**src/rtl/mem_wb_stage_pkg.sv**
```systemverilog
// Shared definitions for the MEM/WB stage: widths, mem_control bit positions,
// access FSM state encodings and the default memory timeout.
package mem_wb_stage_pkg;

    localparam int DEFAULT_ISA_WIDTH           = 32;
    localparam int DEFAULT_REG_FILE_ADDR_WIDTH = 5;
    localparam int MEM_TIMEOUT_CYCLES          = 16;

    localparam int MEM_WRITE_BIT = 1;
    localparam int MEM_READ_BIT  = 0;

    typedef enum logic [0:0] {
        MEM_ST_IDLE = 1'b0,
        MEM_ST_WAIT = 1'b1
    } mem_state_e;

    function automatic logic is_mem_access(input logic no_op, input logic [1:0] mem_control);
        return ~no_op & (mem_control != 2'b00);
    endfunction

endpackage

```
**src/rtl/mem_wb_stage_if.sv**
```systemverilog
// Data-memory request/ready bus between the MEM stage (master) and the memory (slave).
interface mem_wb_stage_if
    import mem_wb_stage_pkg::*;
#(
    parameter int ISA_WIDTH = DEFAULT_ISA_WIDTH
);

    logic                 req;
    logic                 we;
    logic [ISA_WIDTH-1:0] addr;
    logic [ISA_WIDTH-1:0] wdata;
    logic                 ready;
    logic [ISA_WIDTH-1:0] rdata;

    modport master (
        output req,
        output we,
        output addr,
        output wdata,
        input  ready,
        input  rdata
    );

    modport slave (
        input  req,
        input  we,
        input  addr,
        input  wdata,
        output ready,
        output rdata
    );

endinterface

```
**src/rtl/mem_wb_stage_access_fsm.sv**
```systemverilog
// Memory access controller: tracks an outstanding request, raises the stall,
// and aborts with a sticky bus_error after TIMEOUT_CYCLES unanswered req cycles.
module mem_access_fsm
    import mem_wb_stage_pkg::*;
#(
    parameter int TIMEOUT_CYCLES = MEM_TIMEOUT_CYCLES
) (
    input  logic clk,
    input  logic rst_n,
    input  logic access,
    input  logic dmem_ready,
    output logic dmem_req,
    output logic mem_stall,
    output logic timeout_hit,
    output logic bus_error
);

    localparam int CNT_W = (($clog2(TIMEOUT_CYCLES) + 1) > 8) ? ($clog2(TIMEOUT_CYCLES) + 1) : 8;
    localparam logic [CNT_W-1:0] CNT_LAST = CNT_W'(TIMEOUT_CYCLES - 1);

    mem_state_e       state;
    logic [CNT_W-1:0] cnt;

    // cnt counts req cycles already spent, so the last allowed cycle is CNT_LAST
    assign timeout_hit = (state == MEM_ST_WAIT) && (cnt == CNT_LAST) && !dmem_ready;
    assign mem_stall   = access && !dmem_ready && !timeout_hit;
    assign dmem_req    = access && ((state == MEM_ST_IDLE) || (state == MEM_ST_WAIT));

    always_ff @(posedge clk or negedge rst_n) begin
        if (!rst_n) begin
            state     <= MEM_ST_IDLE;
            cnt       <= '0;
            bus_error <= 1'b0;
        end else begin
            case (state)
                MEM_ST_IDLE: begin
                    if (access && !dmem_ready) begin
                        state <= MEM_ST_WAIT;
                        cnt   <= CNT_W'(1);
                    end
                end
                MEM_ST_WAIT: begin
                    if (dmem_ready) begin
                        state <= MEM_ST_IDLE;
                        cnt   <= '0;
                    end else if (timeout_hit) begin
                        state     <= MEM_ST_IDLE;
                        cnt       <= '0;
                        bus_error <= 1'b1;
                    end else begin
                        cnt <= cnt + CNT_W'(1);
                    end
                end
                default: begin
                    state <= MEM_ST_IDLE;
                    cnt   <= '0;
                end
            endcase
        end
    end

endmodule

```
**src/rtl/mem_wb_stage.sv**
```systemverilog
// MEM-stage access controller fused with the MEM/WB pipeline register.
// Optional build macro MEM_MISALIGN_CHECK_EN drops non-word-aligned accesses.
module mem_wb_stage
    import mem_wb_stage_pkg::*;
#(
    parameter int ISA_WIDTH           = DEFAULT_ISA_WIDTH,
    parameter int REG_FILE_ADDR_WIDTH = DEFAULT_REG_FILE_ADDR_WIDTH,
    parameter int TIMEOUT_CYCLES      = MEM_TIMEOUT_CYCLES
) (
    input  logic                           clk,
    input  logic                           rst_n,
    input  logic                           mem_no_op,
    input  logic                           mem_reg_write_enable,
    input  logic [1:0]                     mem_mem_control,
    input  logic [ISA_WIDTH-1:0]           mem_alu_result,
    input  logic [ISA_WIDTH-1:0]           mem_store_data,
    input  logic [REG_FILE_ADDR_WIDTH-1:0] mem_dest_reg_idx,
    mem_wb_stage_if.master                 dmem,
    output logic                           mem_stall,
    output logic                           wb_no_op,
    output logic                           wb_reg_write_enable,
    output logic                           wb_mem_read,
    output logic [ISA_WIDTH-1:0]           wb_alu_result,
    output logic [ISA_WIDTH-1:0]           wb_mem_data,
    output logic [REG_FILE_ADDR_WIDTH-1:0] wb_dest_reg_idx,
    output logic                           bus_error
`ifdef MEM_MISALIGN_CHECK_EN
    ,
    output logic                           misalign_error
`endif
);

    logic is_write;
    logic is_read;
    logic raw_access;
    logic misaligned;
    logic access;
    logic timeout_hit;

    // Both control bits set is a write, so a read only counts without the write bit
    assign is_write   = mem_mem_control[MEM_WRITE_BIT];
    assign is_read    = mem_mem_control[MEM_READ_BIT] & ~is_write;
    assign raw_access = is_mem_access(mem_no_op, mem_mem_control);

`ifdef MEM_MISALIGN_CHECK_EN
    assign misaligned = raw_access & (mem_alu_result[1:0] != 2'b00);
`else
    assign misaligned = 1'b0;
`endif

    assign access = raw_access & ~misaligned;

    assign dmem.we    = is_write;
    assign dmem.addr  = mem_alu_result;
    assign dmem.wdata = mem_store_data;

    mem_access_fsm #(
        .TIMEOUT_CYCLES (TIMEOUT_CYCLES)
    ) u_access_fsm (
        .clk         (clk),
        .rst_n       (rst_n),
        .access      (access),
        .dmem_ready  (dmem.ready),
        .dmem_req    (dmem.req),
        .mem_stall   (mem_stall),
        .timeout_hit (timeout_hit),
        .bus_error   (bus_error)
    );

    // Stalled, aborted or misaligned instructions leave a bubble so each one retires once
    always_ff @(posedge clk or negedge rst_n) begin
        if (!rst_n) begin
            wb_no_op            <= 1'b0;
            wb_reg_write_enable <= 1'b0;
            wb_mem_read         <= 1'b0;
            wb_alu_result       <= '0;
            wb_mem_data         <= '0;
            wb_dest_reg_idx     <= '0;
        end else if (mem_stall || timeout_hit || misaligned) begin
            wb_no_op            <= 1'b1;
            wb_reg_write_enable <= 1'b0;
        end else begin
            wb_no_op            <= mem_no_op;
            wb_reg_write_enable <= mem_reg_write_enable & ~mem_no_op;
            wb_mem_read         <= is_read;
            wb_alu_result       <= mem_alu_result;
            wb_dest_reg_idx     <= mem_dest_reg_idx;
            if (access && is_read) begin
                wb_mem_data <= dmem.rdata;
            end
        end
    end

`ifdef MEM_MISALIGN_CHECK_EN
    always_ff @(posedge clk or negedge rst_n) begin
        if (!rst_n) begin
            misalign_error <= 1'b0;
        end else begin
            misalign_error <= misaligned;
        end
    end
`endif

endmodule

```
**src/flat_wrapper.sv**
```systemverilog
// flat-port wrapper written by rule: the top's interface ports become plain ports
module mem_wb_stage_flat import mem_wb_stage_pkg::*;
#(
    parameter int ISA_WIDTH           = DEFAULT_ISA_WIDTH,
    parameter int REG_FILE_ADDR_WIDTH = DEFAULT_REG_FILE_ADDR_WIDTH,
    parameter int TIMEOUT_CYCLES      = MEM_TIMEOUT_CYCLES
)
  (clk, rst_n, mem_no_op, mem_reg_write_enable, mem_mem_control, mem_alu_result, mem_store_data, mem_dest_reg_idx, mem_stall, wb_no_op, wb_reg_write_enable, wb_mem_read, wb_alu_result, wb_mem_data, wb_dest_reg_idx, bus_error, dmem_req, dmem_we, dmem_addr, dmem_wdata, dmem_ready, dmem_rdata);
  mem_wb_stage_if #(.ISA_WIDTH(ISA_WIDTH)) dmem_i ();
  input  logic clk;
  input  logic rst_n;
  input  logic mem_no_op;
  input  logic mem_reg_write_enable;
  input  logic [1:0] mem_mem_control;
  input  logic [ISA_WIDTH-1:0] mem_alu_result;
  input  logic [ISA_WIDTH-1:0] mem_store_data;
  input  logic [REG_FILE_ADDR_WIDTH-1:0] mem_dest_reg_idx;
  output logic mem_stall;
  output logic wb_no_op;
  output logic wb_reg_write_enable;
  output logic wb_mem_read;
  output logic [ISA_WIDTH-1:0] wb_alu_result;
  output logic [ISA_WIDTH-1:0] wb_mem_data;
  output logic [REG_FILE_ADDR_WIDTH-1:0] wb_dest_reg_idx;
  output logic bus_error;
  output wire logic [$bits(dmem_i.req)-1:0] dmem_req;
  output wire logic [$bits(dmem_i.we)-1:0] dmem_we;
  output wire logic [$bits(dmem_i.addr)-1:0] dmem_addr;
  output wire logic [$bits(dmem_i.wdata)-1:0] dmem_wdata;
  input wire logic [$bits(dmem_i.ready)-1:0] dmem_ready;
  input wire logic [$bits(dmem_i.rdata)-1:0] dmem_rdata;
  assign dmem_req = dmem_i.req;
  assign dmem_we = dmem_i.we;
  assign dmem_addr = dmem_i.addr;
  assign dmem_wdata = dmem_i.wdata;
  assign dmem_i.ready = dmem_ready;
  assign dmem_i.rdata = dmem_rdata;
  mem_wb_stage #(.ISA_WIDTH(ISA_WIDTH), .REG_FILE_ADDR_WIDTH(REG_FILE_ADDR_WIDTH), .TIMEOUT_CYCLES(TIMEOUT_CYCLES)) u_core (.clk(clk), .rst_n(rst_n), .mem_no_op(mem_no_op), .mem_reg_write_enable(mem_reg_write_enable), .mem_mem_control(mem_mem_control), .mem_alu_result(mem_alu_result), .mem_store_data(mem_store_data), .mem_dest_reg_idx(mem_dest_reg_idx), .dmem(dmem_i), .mem_stall(mem_stall), .wb_no_op(wb_no_op), .wb_reg_write_enable(wb_reg_write_enable), .wb_mem_read(wb_mem_read), .wb_alu_result(wb_alu_result), .wb_mem_data(wb_mem_data), .wb_dest_reg_idx(wb_dest_reg_idx), .bus_error(bus_error));
endmodule
```
**config.mk**
```make
export PLATFORM = asap7
export DESIGN_NAME = mem_wb_stage_flat
export DESIGN_NICKNAME = d
export VERILOG_FILES = /design/src/rtl/mem_wb_stage_pkg.sv /design/src/rtl/mem_wb_stage_if.sv /design/src/rtl/mem_wb_stage_access_fsm.sv /design/src/rtl/mem_wb_stage.sv /design/src/flat_wrapper.sv
export SDC_FILE = /design/constraint.sdc
export NUM_CORES = 1
export LEC_CHECK = 0
export BUFFER_PORTS_ARGS = -buffer_cell BUFx4_ASAP7_75t_R
export CORE_MARGIN = 1
export CORE_UTILIZATION = 42
export CORNER = BC
export CTS_CLUSTER_SIZE = 10
export DETAILED_ROUTE_END_ITERATION = 12
export PLACE_DENSITY = 0.86
export SKIP_CTS_REPAIR_TIMING = 1
export SYNTH_ARGS = -nofsm -noshare
export SYNTH_HDL_FRONTEND = slang
export SYNTH_SLANG_ARGS = --single-unit
```
**constraint.sdc**
```tcl
# times in ps, capacitances in fF
create_clock -name clk -period 210 [get_ports clk]
set_clock_uncertainty 15 [all_clocks]
set_input_delay 10.5 -clock clk [delete_from_list [all_inputs] [get_ports clk]]
set_output_delay 10.5 -clock clk [all_outputs]
set_load 0.5 [all_outputs]
```
# --- Word level (Yosys, flattened, before mapping) ---
# Cells that the tools add are included.
classes:
  addsub: 1
  eq_ne: 2
  n_mux: 10
  bitwise_logic: 8
  n_reduce_logical: 11
op_table:
  columns: ["operator", "count"]
  rows:
  - ["$mux 8", 3]
  - ["$pmux 8 s2", 1]
  - ["$add 8x1->8 const B", 1]
  - ["$eq 8x4->1 const B", 1]
  - ["$logic_and 1x1->1", 5]
  - ["$mux 1", 5]
  - ["$not 1->1", 5]
  - ["$and 1x1->1", 3]
  - ["$reduce_and 3->1", 1]
  - ["$logic_not 1->1", 2]
  - ["$ne 2x1->1 const B", 1]
  - ["$pmux 1 s2", 1]
  - ["$reduce_and 2->1", 1]
  - ["$reduce_bool 2->1", 1]
  - ["$logic_or 1x1->1", 1]
totals:
  ff_bits: 82
  inputBits: 108
  output_inout_bits: 140
  wordCells: 41

# --- Logic depth before layout (Yosys ltp) ---
# Gate-level depths: netlist of run 1.
depth:
  word_depth: 8
  mapped_depth: 6

# --- By module ---
# Synthesis of run 1 repeated with hierarchy kept, for this count alone.
unflattened:
  cells_unflattened: 443
  hier_area_um2: 59.618
by_module_without_submodules:
  columns: ["module", "n_inst", "cells_each", "area_each_um2", "seq_area_each_um2"]
  rows:
  - ["mem_wb_stage", 1, 380, 51.030, 27.294]
  - ["mem_access_fsm", 1, 63, 8.588, 3.791]

# --- Least setup slack after synthesis of run 1 ---
# No wires, ideal clock.
synth_path:
  path_kind: "register to register"
  from: "register u_core.u_access_fsm.cnt[0]"
  to: "register u_core.wb_alu_result[23]"
  setup_ps: 14.6
  arrival_time_ps: 204.7
  path_slack_ps: -24.3
  path_stages_with_launch: 7
  path_buffers: 2
  path_cell_list: "DFFASRHQNx1 OR4x1 OR5x2 NAND2x2 BUFx6f BUFx6f AO21x2"
synth_via:
  elab_chain_cells: 6
synth_rtl:
  columns: ["element", "line", "source"]
  rows:
  - ["from (decl)", "mem_wb_stage_access_fsm.sv:22", "logic [CNT_W-1:0] cnt;"]
  - ["from (signal assigned)", "mem_wb_stage_access_fsm.sv:51", "cnt <= cnt + CNT_W'(1);"]
  - ["$eq 8x4->1 (*)", "mem_wb_stage_access_fsm.sv:25", "assign timeout_hit = (state == MEM_ST_WAIT) && (cnt == CNT_LAST) && !dmem_ready;"]
  - ["$logic_and 1x1->1 (*) (2 in a row)", "mem_wb_stage_access_fsm.sv:25", null]
  - ["$logic_not 1->1", "mem_wb_stage_access_fsm.sv:26", "assign mem_stall = access && !dmem_ready && !timeout_hit;"]
  - ["$logic_and 1x1->1", "mem_wb_stage_access_fsm.sv:26", null]
  - ["$logic_or 1x1->1 (*)", "mem_wb_stage.sv:79", "end else if (mem_stall || timeout_hit || misaligned) begin"]
  - ["to (signal assigned)", "mem_wb_stage.sv:86", "wb_alu_result <= mem_alu_result;"]
  - ["to (decl)", "mem_wb_stage.sv:23", "output logic [ISA_WIDTH-1:0] wb_alu_result,"]
# Every way passes the cells marked *; elsewhere a longest branch is shown, timed or not.
# A chain may end at the register's enable or synchronous reset.

# --- Worst setup path after layout of run 1 ---
layout_path:
  from: "register u_core.u_access_fsm.cnt[1]"
  to: "output port mem_stall"
layout_via:
  elab_chain_cells: 5
layout_rtl:
  columns: ["element", "line", "source"]
  rows:
  - ["$eq 8x4->1", "mem_wb_stage_access_fsm.sv:25", null]
  - ["$logic_and 1x1->1 (2 in a row)", "mem_wb_stage_access_fsm.sv:25", null]
  - ["$logic_not 1->1", "mem_wb_stage_access_fsm.sv:26", null]
  - ["$logic_and 1x1->1", "mem_wb_stage_access_fsm.sv:26", null]
  - ["to (decl)", "flat_wrapper.sv:18", "output logic mem_stall;"]
# Every way passes these cells.

==> out/qor.csv, run 1 <==
metric;value;unit
worstHoldPathType;in -> reg;
wl;1610;um
whs;-25.1;ps
cts_max_level;3;
route.detailed.drc;0;
gp_congestion;0.553;
via_per_inst;5.91;
rsz0062_at_grt;true;
cts-buffers-inserted;9;
powerDensity;17100;nW/um2
yosys.cell_types.count;22;
tns;-697;ps
final_common_cell;BUFx4;
syn_area;58.3;um2
stdcell_area;92.5;um2
cp_max_fo;4;
switchingPower;0.433;mW
path_class;reg -> out;
fin_nets;907;
tightest_slew;134;ps
p_int;1.15;mW
grt.overflow.total;0;
clkTransAtPathRegs;18;ps
slowest_delay;48;ps
startpoint_type;register;
path_cells;OR4x1, OR5x2, BUFx12f, AND3x1, BUFx4f;
p_leak;51.5;nW
timing.slew.headroom;0.580;
slowest_stage;DFFASRHQNx1;
fp.dieW;13.8;um
grt_use_total;0.0852;
seq_power_share;0.396;
p_clk_frac;0.247;
cts_root_buffer;BUFx4;
synth-simple-area-share;0.146;
vdd_drop_max;7.21;mV
place_area;78.1;um2
violations;negative hold slack, negative setup slack;
fin_crit;239;ps
synth-compound-area-share;0.151;
hpwl;1050;um
die_area;190;um2
period_share;1.14;
hold_violations;34;
cts_tree;done;
power;1.58;mW
io_pins;248;
ant_nets;0;
synth_comb_area_leader;buffers and inverters;
max_freq;4.18;GHz
cts_buffer_depth;2;
final_cell_mix;192 x BUFx4, 149 x BUFx2, 82 x DFFASRHQNx1, 82 x TIEHIx1, 81 x INVx1;
clock_latency;46;ps
start_util;0.428;
rows;43;
first_global_vias;4259;
maxSlewViolCount;0;
clock_sinks;82;
wl_per_cell;1.81;um
drt_first_iter_violations;93;
num_vias;5250;
setup_ws;-29.0;ps
worstPathArrival;214;ps
synth-xor-area-share;0;
grt_max_degree;42;
drtPass1Iterations;4;
utilization;0.680;
finalSetupViolCount;40;
io_buffers;183;
drive_above_1_share;0.536;
ys_seq_elements;82;
coreArea;136;um2
die_h;13.8;um
end_kind;primary output;
grt_first_pass_wirelength;2110;um
area.growth.synth_to_final;58.8;%
drv_cap;0;
yosysWarnings;1;
synthCells;432;
ys_seq_area_frac;0.533;
swShare;0.273;
outcome;finished, violations left;
num_antenna_cells;0;
comb_power_share;0.357;
synth_area_per_cell;0.135;um2
synth-adder-area-share;0;
cp_data_required_time;185;ps
==> routing by layer <==
| layer | routed length (um) | track usage | part of all wire | vias up |
|---|---|---|---|---|
| M3 | 816 | 0.167 | 0.51 | 441 |
| M5 | 81 | 0.0355 | 0.050 | 10 |
| M7 | 0 | 0 | 0 | - |
| M1 | - | - | - | 1933 |
| M2 | 517 | 0.178 | 0.32 | 2712 |
| M4 | 192 | 0.0379 | 0.12 | 154 |
| M6 | 1 | 0.00232 | 0.00062 | 0 |
==> critical path, delay by kind of cell (launching register included) <==
family	cells	cell delay (ps)
and+or+nand+nor	3	88
DFF	1	48
buffers and inverters	2	30
==> Yosys cell counts <==
library cell / count / area (um2)
BUFx2: 83 / 6.05
DFFASRHQNx1: 82 / 31.1
INVx1: 81 / 3.54
AND3x1: 41 / 3.59
NAND2x1: 36 / 3.15
AO21x1: 33 / 2.89
OA21x2: 33 / 3.37
AO21x2: 10 / 1.02
OAI21x1: 5 / 0.583
OA211x2: 4 / 0.467
OR2x2: 4 / 0.350
OR3x1: 4 / 0.350
OR4x1: 3 / 0.306
AND4x1: 2 / 0.204
AOI21x1: 2 / 0.233
BUFx6f: 2 / 0.292
NOR2x1: 2 / 0.175
AND2x2: 1 / 0.0875
NAND2x2: 1 / 0.146
OA31x2: 1 / 0.219
OR5x2: 1 / 0.131
TIEHIx1: 1 / 0.0437
==> flip-flops by register name, summed over array words and instances, names as in the netlist <==
name and cells:
u_core.wb_alu_result 32, u_core.wb_mem_data 32, u_core.u_access_fsm.cnt 8, u_core.wb_dest_reg_idx 5
u_core.u_access_fsm.bus_error 1, u_core.u_access_fsm.state 1, u_core.wb_mem_read 1, u_core.wb_no_op 1
u_core.wb_reg_write_enable 1
==> kinds of logic (layout without fill, tap and decap cells) <==
| kind of cell | count (synthesis) | count (layout) |
|---|---|---|
| buffers and inverters | 166 | 455 |
| and+or+nand+nor | 95 | 95 |
| other | 1 | 82 |
| AOI/OAI and AO/OA | 88 | 88 |
| DFF | 82 | 82 |
==> through the flow <==
stage          cells  setup slack [ps]
5_1_grt          888             -35.0
3_3_place_gp     711             0.890
6_report         888             -29.0
4_1_cts          725             -55.6
2_1_floorplan    513             -21.3
3_5_place_dp     711             -2.88
==> layout make-up <==
cell class | count | area (um2)
fillers | 595 | 43.5
repair buffers | 360 | 32.8
flip-flops and latches | 82 | 31.1
multi-input cells | 183 | 17.3
tie cells | 82 | 3.59
inverters | 81 | 3.54
well taps | 86 | 2.51
clock buffers | 13 | 1.68
clock inverters | 1 | 0.0875
==> path summary, 6_finish.rpt <==
check / startpoint / to / slack (ps) / depth (start not counted)
hold / removal: mem_alu_result[16] / u_core.wb_alu_result[16] / -25 / 3
setup / recovery: u_core.u_access_fsm.cnt[1] / mem_stall / -29 / 5
hold reg to reg: u_core.u_access_fsm.bus_error / u_core.u_access_fsm.bus_error / 23 / 1
setup reg to reg: u_core.u_access_fsm.cnt[1] / u_core.wb_alu_result[13] / -24 / 7
max in group asynchronous: rst_n / u_core.wb_alu_result[31] / 126 / 5
min in group asynchronous: rst_n / u_core.wb_mem_data[12] / 2 / 5
==> power by group through the flow <==
stage / registers (mW) / clock network [mW] / logic [mW]
2_1_floorplan: 0.638 / 0 / 0.236
3_3_place_gp: 0.638 / 0 / 0.447
3_5_place_dp: 0.640 / 0 / 0.453
4_1_cts: 0.628 / 0.396 / 0.455
5_1_grt: 0.631 / 0.412 / 0.589
6_report: 0.627 / 0.391 / 0.565
No activity file was read; power rests on OpenSTA's default activity.
==> run 2, diff against run 1 <==
Settings changed: MAX_ROUTING_LAYER from default to M5, SETUP_SLACK_MARGIN from default to 30.0.
==> out/qor.csv, run 2 (synthesis gave the netlist of run 1 again) <==
metric;value;unit
cp_max_fo;8;
num_vias;5276;
setup_ws;-26.1;ps
rsz0062_at_grt;true;
ant_nets;0;
grt_first_pass_wirelength;2050;um
hpwl;1050;um
fin_nets;916;
period_share;1.12;
p_leak;52.8;nW
fin_crit;236;ps
cts_tree;done;
worstPathArrival;255;ps
wl_per_cell;1.81;um
end_kind;register;
drtPass1Iterations;4;
outcome;finished, violations left;
path_buf_inv;3;
m4_length;220;um
timing.slew.headroom;0.493;
grt_use_total;0.108;
area.growth.synth_to_final;60.2;%
utilization;0.686;
drive_above_1_share;0.544;
grt_max_degree;83;
path_cells;OR4x1, OR5x2, BUFx3, BUFx6f, NAND2x2, BUFx6f, AO21x2;
coreArea;136;um2
max_freq;4.24;GHz
io_buffers;183;
route.detailed.drc;0;
fp.dieW;13.8;um
drv_cap;0;
die_h;13.8;um
m3_length;791;um
first_global_vias;4237;
start_util;0.428;
final_cell_mix;191 x BUFx4, 151 x BUFx2, 82 x DFFASRHQNx1, 82 x TIEHIx1, 81 x INVx1;
clock_sinks;82;
num_antenna_cells;0;
whs;-33.7;ps
reg_top3;u_core.wb_alu_result (32), u_core.wb_mem_data (32), u_core.u_access_fsm.cnt (8);
hold_violations;122;
vdd_drop_max;6.62;mV
grt.overflow.total;0;
cp_data_required_time;229;ps
cts-buffers-inserted;9;
path_class;reg -> reg;
finalSetupViolCount;40;
path_common_cell;BUFx6f;
power;1.59;mW
cts_max_level;3;
cts_buffer_depth;2;
clock_latency;47;ps
die_area;190;um2
clkTransAtPathRegs;19;ps
drt_first_iter_violations;137;
tightest_slew;162;ps
m2_length;517;um
io_pins;248;
worstHoldPathType;in -> async;
slowest_stage;DFFASRHQNx1;
cts_root_buffer;BUFx4;
gp_congestion;0.613;
rows;43;
violations;negative hold slack, negative setup slack;
maxSlewViolCount;0;
startpoint_type;register;
via_per_inst;5.87;
slowest_delay;45;ps
final_common_cell;BUFx4;
cp_top_family;simple AND/OR/NAND/NOR gates;
powerDensity;17000;nW/um2
wl;1630;um
[run 2: final timing paths]
kind	from	to	slack, ps	cells past startpoint
setup / recovery	u_core.u_access_fsm.cnt[3]	u_core.wb_alu_result[24]	-26	7
hold / removal	rst_n	u_core.wb_mem_data[5]	-34	1
setup reg to reg	u_core.u_access_fsm.cnt[3]	u_core.wb_alu_result[24]	-26	7
hold reg to reg	u_core.u_access_fsm.bus_error	u_core.u_access_fsm.bus_error	24	1
max in group asynchronous	rst_n	u_core.wb_dest_reg_idx[4]	171	1
min in group clk	dmem_ready	u_core.u_access_fsm.cnt[0]	-26	3
[run 2: per-stage QoR]
stage                     setup WS [ps]  setup TNS (ps)  std cells  hold WS, ps  cell area [um2]
after floorplan                   -21.3            -575        513        -21.4             61.8
after global placement             8.72               0        714         6.01             78.4
after detailed placement           7.73               0        714         6.01             78.4
after CTS                         -46.7           -46.7        730        -38.4             80.2
after global routing              -31.0           -1113        899        -29.2             93.4
final                             -26.1            -972        899        -33.7             93.4
[run 2: power breakdown]
part / internal [mW] / switching (mW)
Clock: 0.181 / 0.210
Sequential: 0.580 / 0.0454
Combinational: 0.375 / 0.200
[run 2: area by class of cell]
cell class	count	area (um2)
Inverter	81	3.54
Clock inverter	5	0.423
Tie cell	82	3.59
Tap cell	86	2.51
Sequential cell	82	31.1
Clock buffer	11	1.39
Timing Repair Buffer	369	33.5
Multi-Input combinational cell	183	17.3
Fill cell	610	42.7
[run 2: layer usage]
metal  vias up  share of wire  track usage
M1        1953              -            -
M2        2690           0.32        0.175
M3         467           0.49        0.155
M4         166           0.14       0.0420
M5           0          0.059       0.0406
M6           0              0            -
M7           -              0            -
==> run 3, diff against run 2 <==
Settings changed: ABC_AREA from default to 1, CORE_UTILIZATION 42 to 45, PLACE_DENSITY 0.86 to 0.88.
==> out/qor.csv, run 3 <==
metric;value;unit
power;1.59;mW
async_flop_share;1.00;
path_buf_inv;2;
synthTopCellsByCount;87 x INVx1, 82 x DFFASRHQNx1, 74 x BUFx2;
yosysTopAreaCellShare;0.442;
wl_per_cell;1.87;um
coreArea;155;um2
rsz0062_at_grt;true;
fin_crit;209;ps
ys_seq_elements;82;
syn_area;70.3;um2
fp.dieW;14.5;um
max_freq;4.79;GHz
num_vias;5627;
ant_nets;0;
timing.slew.headroom;0.303;
tightest_slew;223;ps
path_cells;NOR2x2, NAND2x2, NOR2x2, AOI21x1, BUFx6f, BUFx6f, NAND2x1, OAI21x1;
hold_violations;68;
powerDensity;14500;nW/um2
drv_cap;0;
yosys.cell_types.count;28;
utilization;0.710;
die_h;14.5;um
path_depth;8;
finalSetupViolCount;0;
grt_first_pass_wirelength;2290;um
fin_nets;980;
cp_top_family;simple AND/OR/NAND/NOR gates;
num_antenna_cells;0;
drive_above_1_share;0.541;
final_common_cell;BUFx4;
cp_max_fo;9;
m3_length;962;um
yosysWarnings;1;
rows;46;
synthCells;479;
clock_latency;47;ps
cts_max_level;3;
via_per_inst;5.81;
hpwl;1150;um
p_leak;62.3;nW
grt.overflow.total;0;
reg_top3;u_core.wb_alu_result (32), u_core.wb_mem_data (32), u_core.u_access_fsm.cnt (8);
synth_top_area_cell;DFFASRHQNx1;
synthFlopType;DFFASRHQNx1;
reg2reg_to;u_core.wb_alu_result[23];
fillerInstances;582;
drtPass1Iterations;3;
outcome;finished, violations left;
die_area;210;um2
start_util;0.454;
cp_data_required_time;229;ps
wl;1810;um
area.growth.synth_to_final;56.3;%
drt_first_iter_violations;72;
io_pins;248;
clkTransAtPathRegs;18;ps
vdd_drop_max;5.37;mV
clock_sinks;82;
violations;negative hold slack;
end_kind;register;
path_class;reg -> reg;
ys_seq_area_frac;0.442;
r2r_cells;8;
multi_input_area;30.0;um2
startpoint_type;register;
maxSlewViolCount;0;
crit_end;u_core.wb_alu_result[23];
worstPathArrival;228;ps
gp_congestion;0.623;
worstHoldPathType;in -> reg;
io_buffers;183;
m2_length;548;um
netlist_top_cells_area;DFFASRHQNx1 44%, OAI21x1 12%, NAND2x1 9.0%, NAND3x2 8.3%, BUFx2 7.7%;
period_share;0.994;
route.detailed.drc;0;
cts_buffer_depth;2;
yosysMostFrequentCell;INVx1;
synth_area_per_cell;0.147;um2
grt_use_total;0.110;
r2r_slack;1;ps
slowest_stage;DFFASRHQNx1;
rr_startpoint;u_core.u_access_fsm.cnt[0];
m4_length;171;um
slowest_delay;51;ps
regArea;31.1;um2
first_global_vias;4822;
final_cell_mix;192 x BUFx4, 162 x BUFx2, 85 x INVx1, 82 x DFFASRHQNx1, 82 x TIEHIx1;
cts_root_buffer;BUFx4;
cts-buffers-inserted;9;
startpoint;u_core.u_access_fsm.cnt[0];
grt_max_degree;83;
whs;-12.9;ps
cts_tree;done;
-- run 3: through the flow --
| stage | area (um2) | worst slack [ps] | instances | setup TNS (ps) |
|---|---|---|---|---|
| finish | 110 | 1.29 | 968 | 0 |
| global route | 110 | -8.48 | 968 | -165 |
| CTS | 93.1 | -7.57 | 791 | -7.57 |
| detailed placement | 91.4 | 6.00 | 776 | 0 |
| global placement | 91.4 | 8.95 | 776 | 0 |
| floorplan | 74.0 | 6.45 | 560 | 0 |
-- run 3: layer usage --
| metal | GRT usage | vias to the layer above | part of all wire |
|---|---|---|---|
| M6 | - | 0 | 0 |
| M1 | - | 2076 | - |
| M2 | 0.168 | 2981 | 0.30 |
| M7 | - | - | 0 |
| M5 | 0.0488 | 0 | 0.071 |
| M4 | 0.0336 | 183 | 0.094 |
| M3 | 0.166 | 387 | 0.53 |
-- run 3: kinds of logic after synthesis --
family                    Yosys count  share of synthesized area
other                               1                   0.000622
AOI/OAI and AO/OA                  87                      0.145
xor gates and xnor gates            6                     0.0137
buffers and inverters             175                      0.157
and+or+nand+nor                   128                      0.242
DFF                                82                      0.442
-- run 3: how the worst min path moves through the flow --
stage,start,end,cells past startpoint
finish,mem_alu_result[13],u_core.wb_alu_result[13],5
global route,mem_alu_result[13],u_core.wb_alu_result[13],5
CTS,mem_alu_result[29],u_core.wb_alu_result[29],3
detailed placement,mem_store_data[12],dmem_wdata[12],0
global placement,mem_store_data[12],dmem_wdata[12],0
floorplan,rst_n,u_core.u_access_fsm.bus_error,0
-- run 3: final cells by class --
class | instances | area share
inverter | 87 | 0.0349
timing repair buffer | 389 | 0.337
tap | 92 | 0.0244
tie | 82 | 0.0326
multi-input combinational | 221 | 0.273
clock buffer | 11 | 0.0126
sequential | 82 | 0.283
clock inverter | 4 | 0.00265
-- run 3: where the power goes --
part | internal, mW | leakage [nW] | total, mW | switching [mW]
logic | 0.341 | 51.6 | 0.619 | 0.278
clock network | 0.176 | 1.34 | 0.383 | 0.207
registers | 0.549 | 9.36 | 0.590 | 0.0410
total | 1.07 | 62.3 | 1.59 | 0.526
-- run 3: worst reg2reg max path, stage by stage (launching register included) --
cell and delay, ps:
DFFASRHQNx1 51, NOR2x2 15, NAND2x2 17, NOR2x2 11, AOI21x1 18, BUFx6f 23, BUFx6f 28, NAND2x1 11
OAI21x1 6
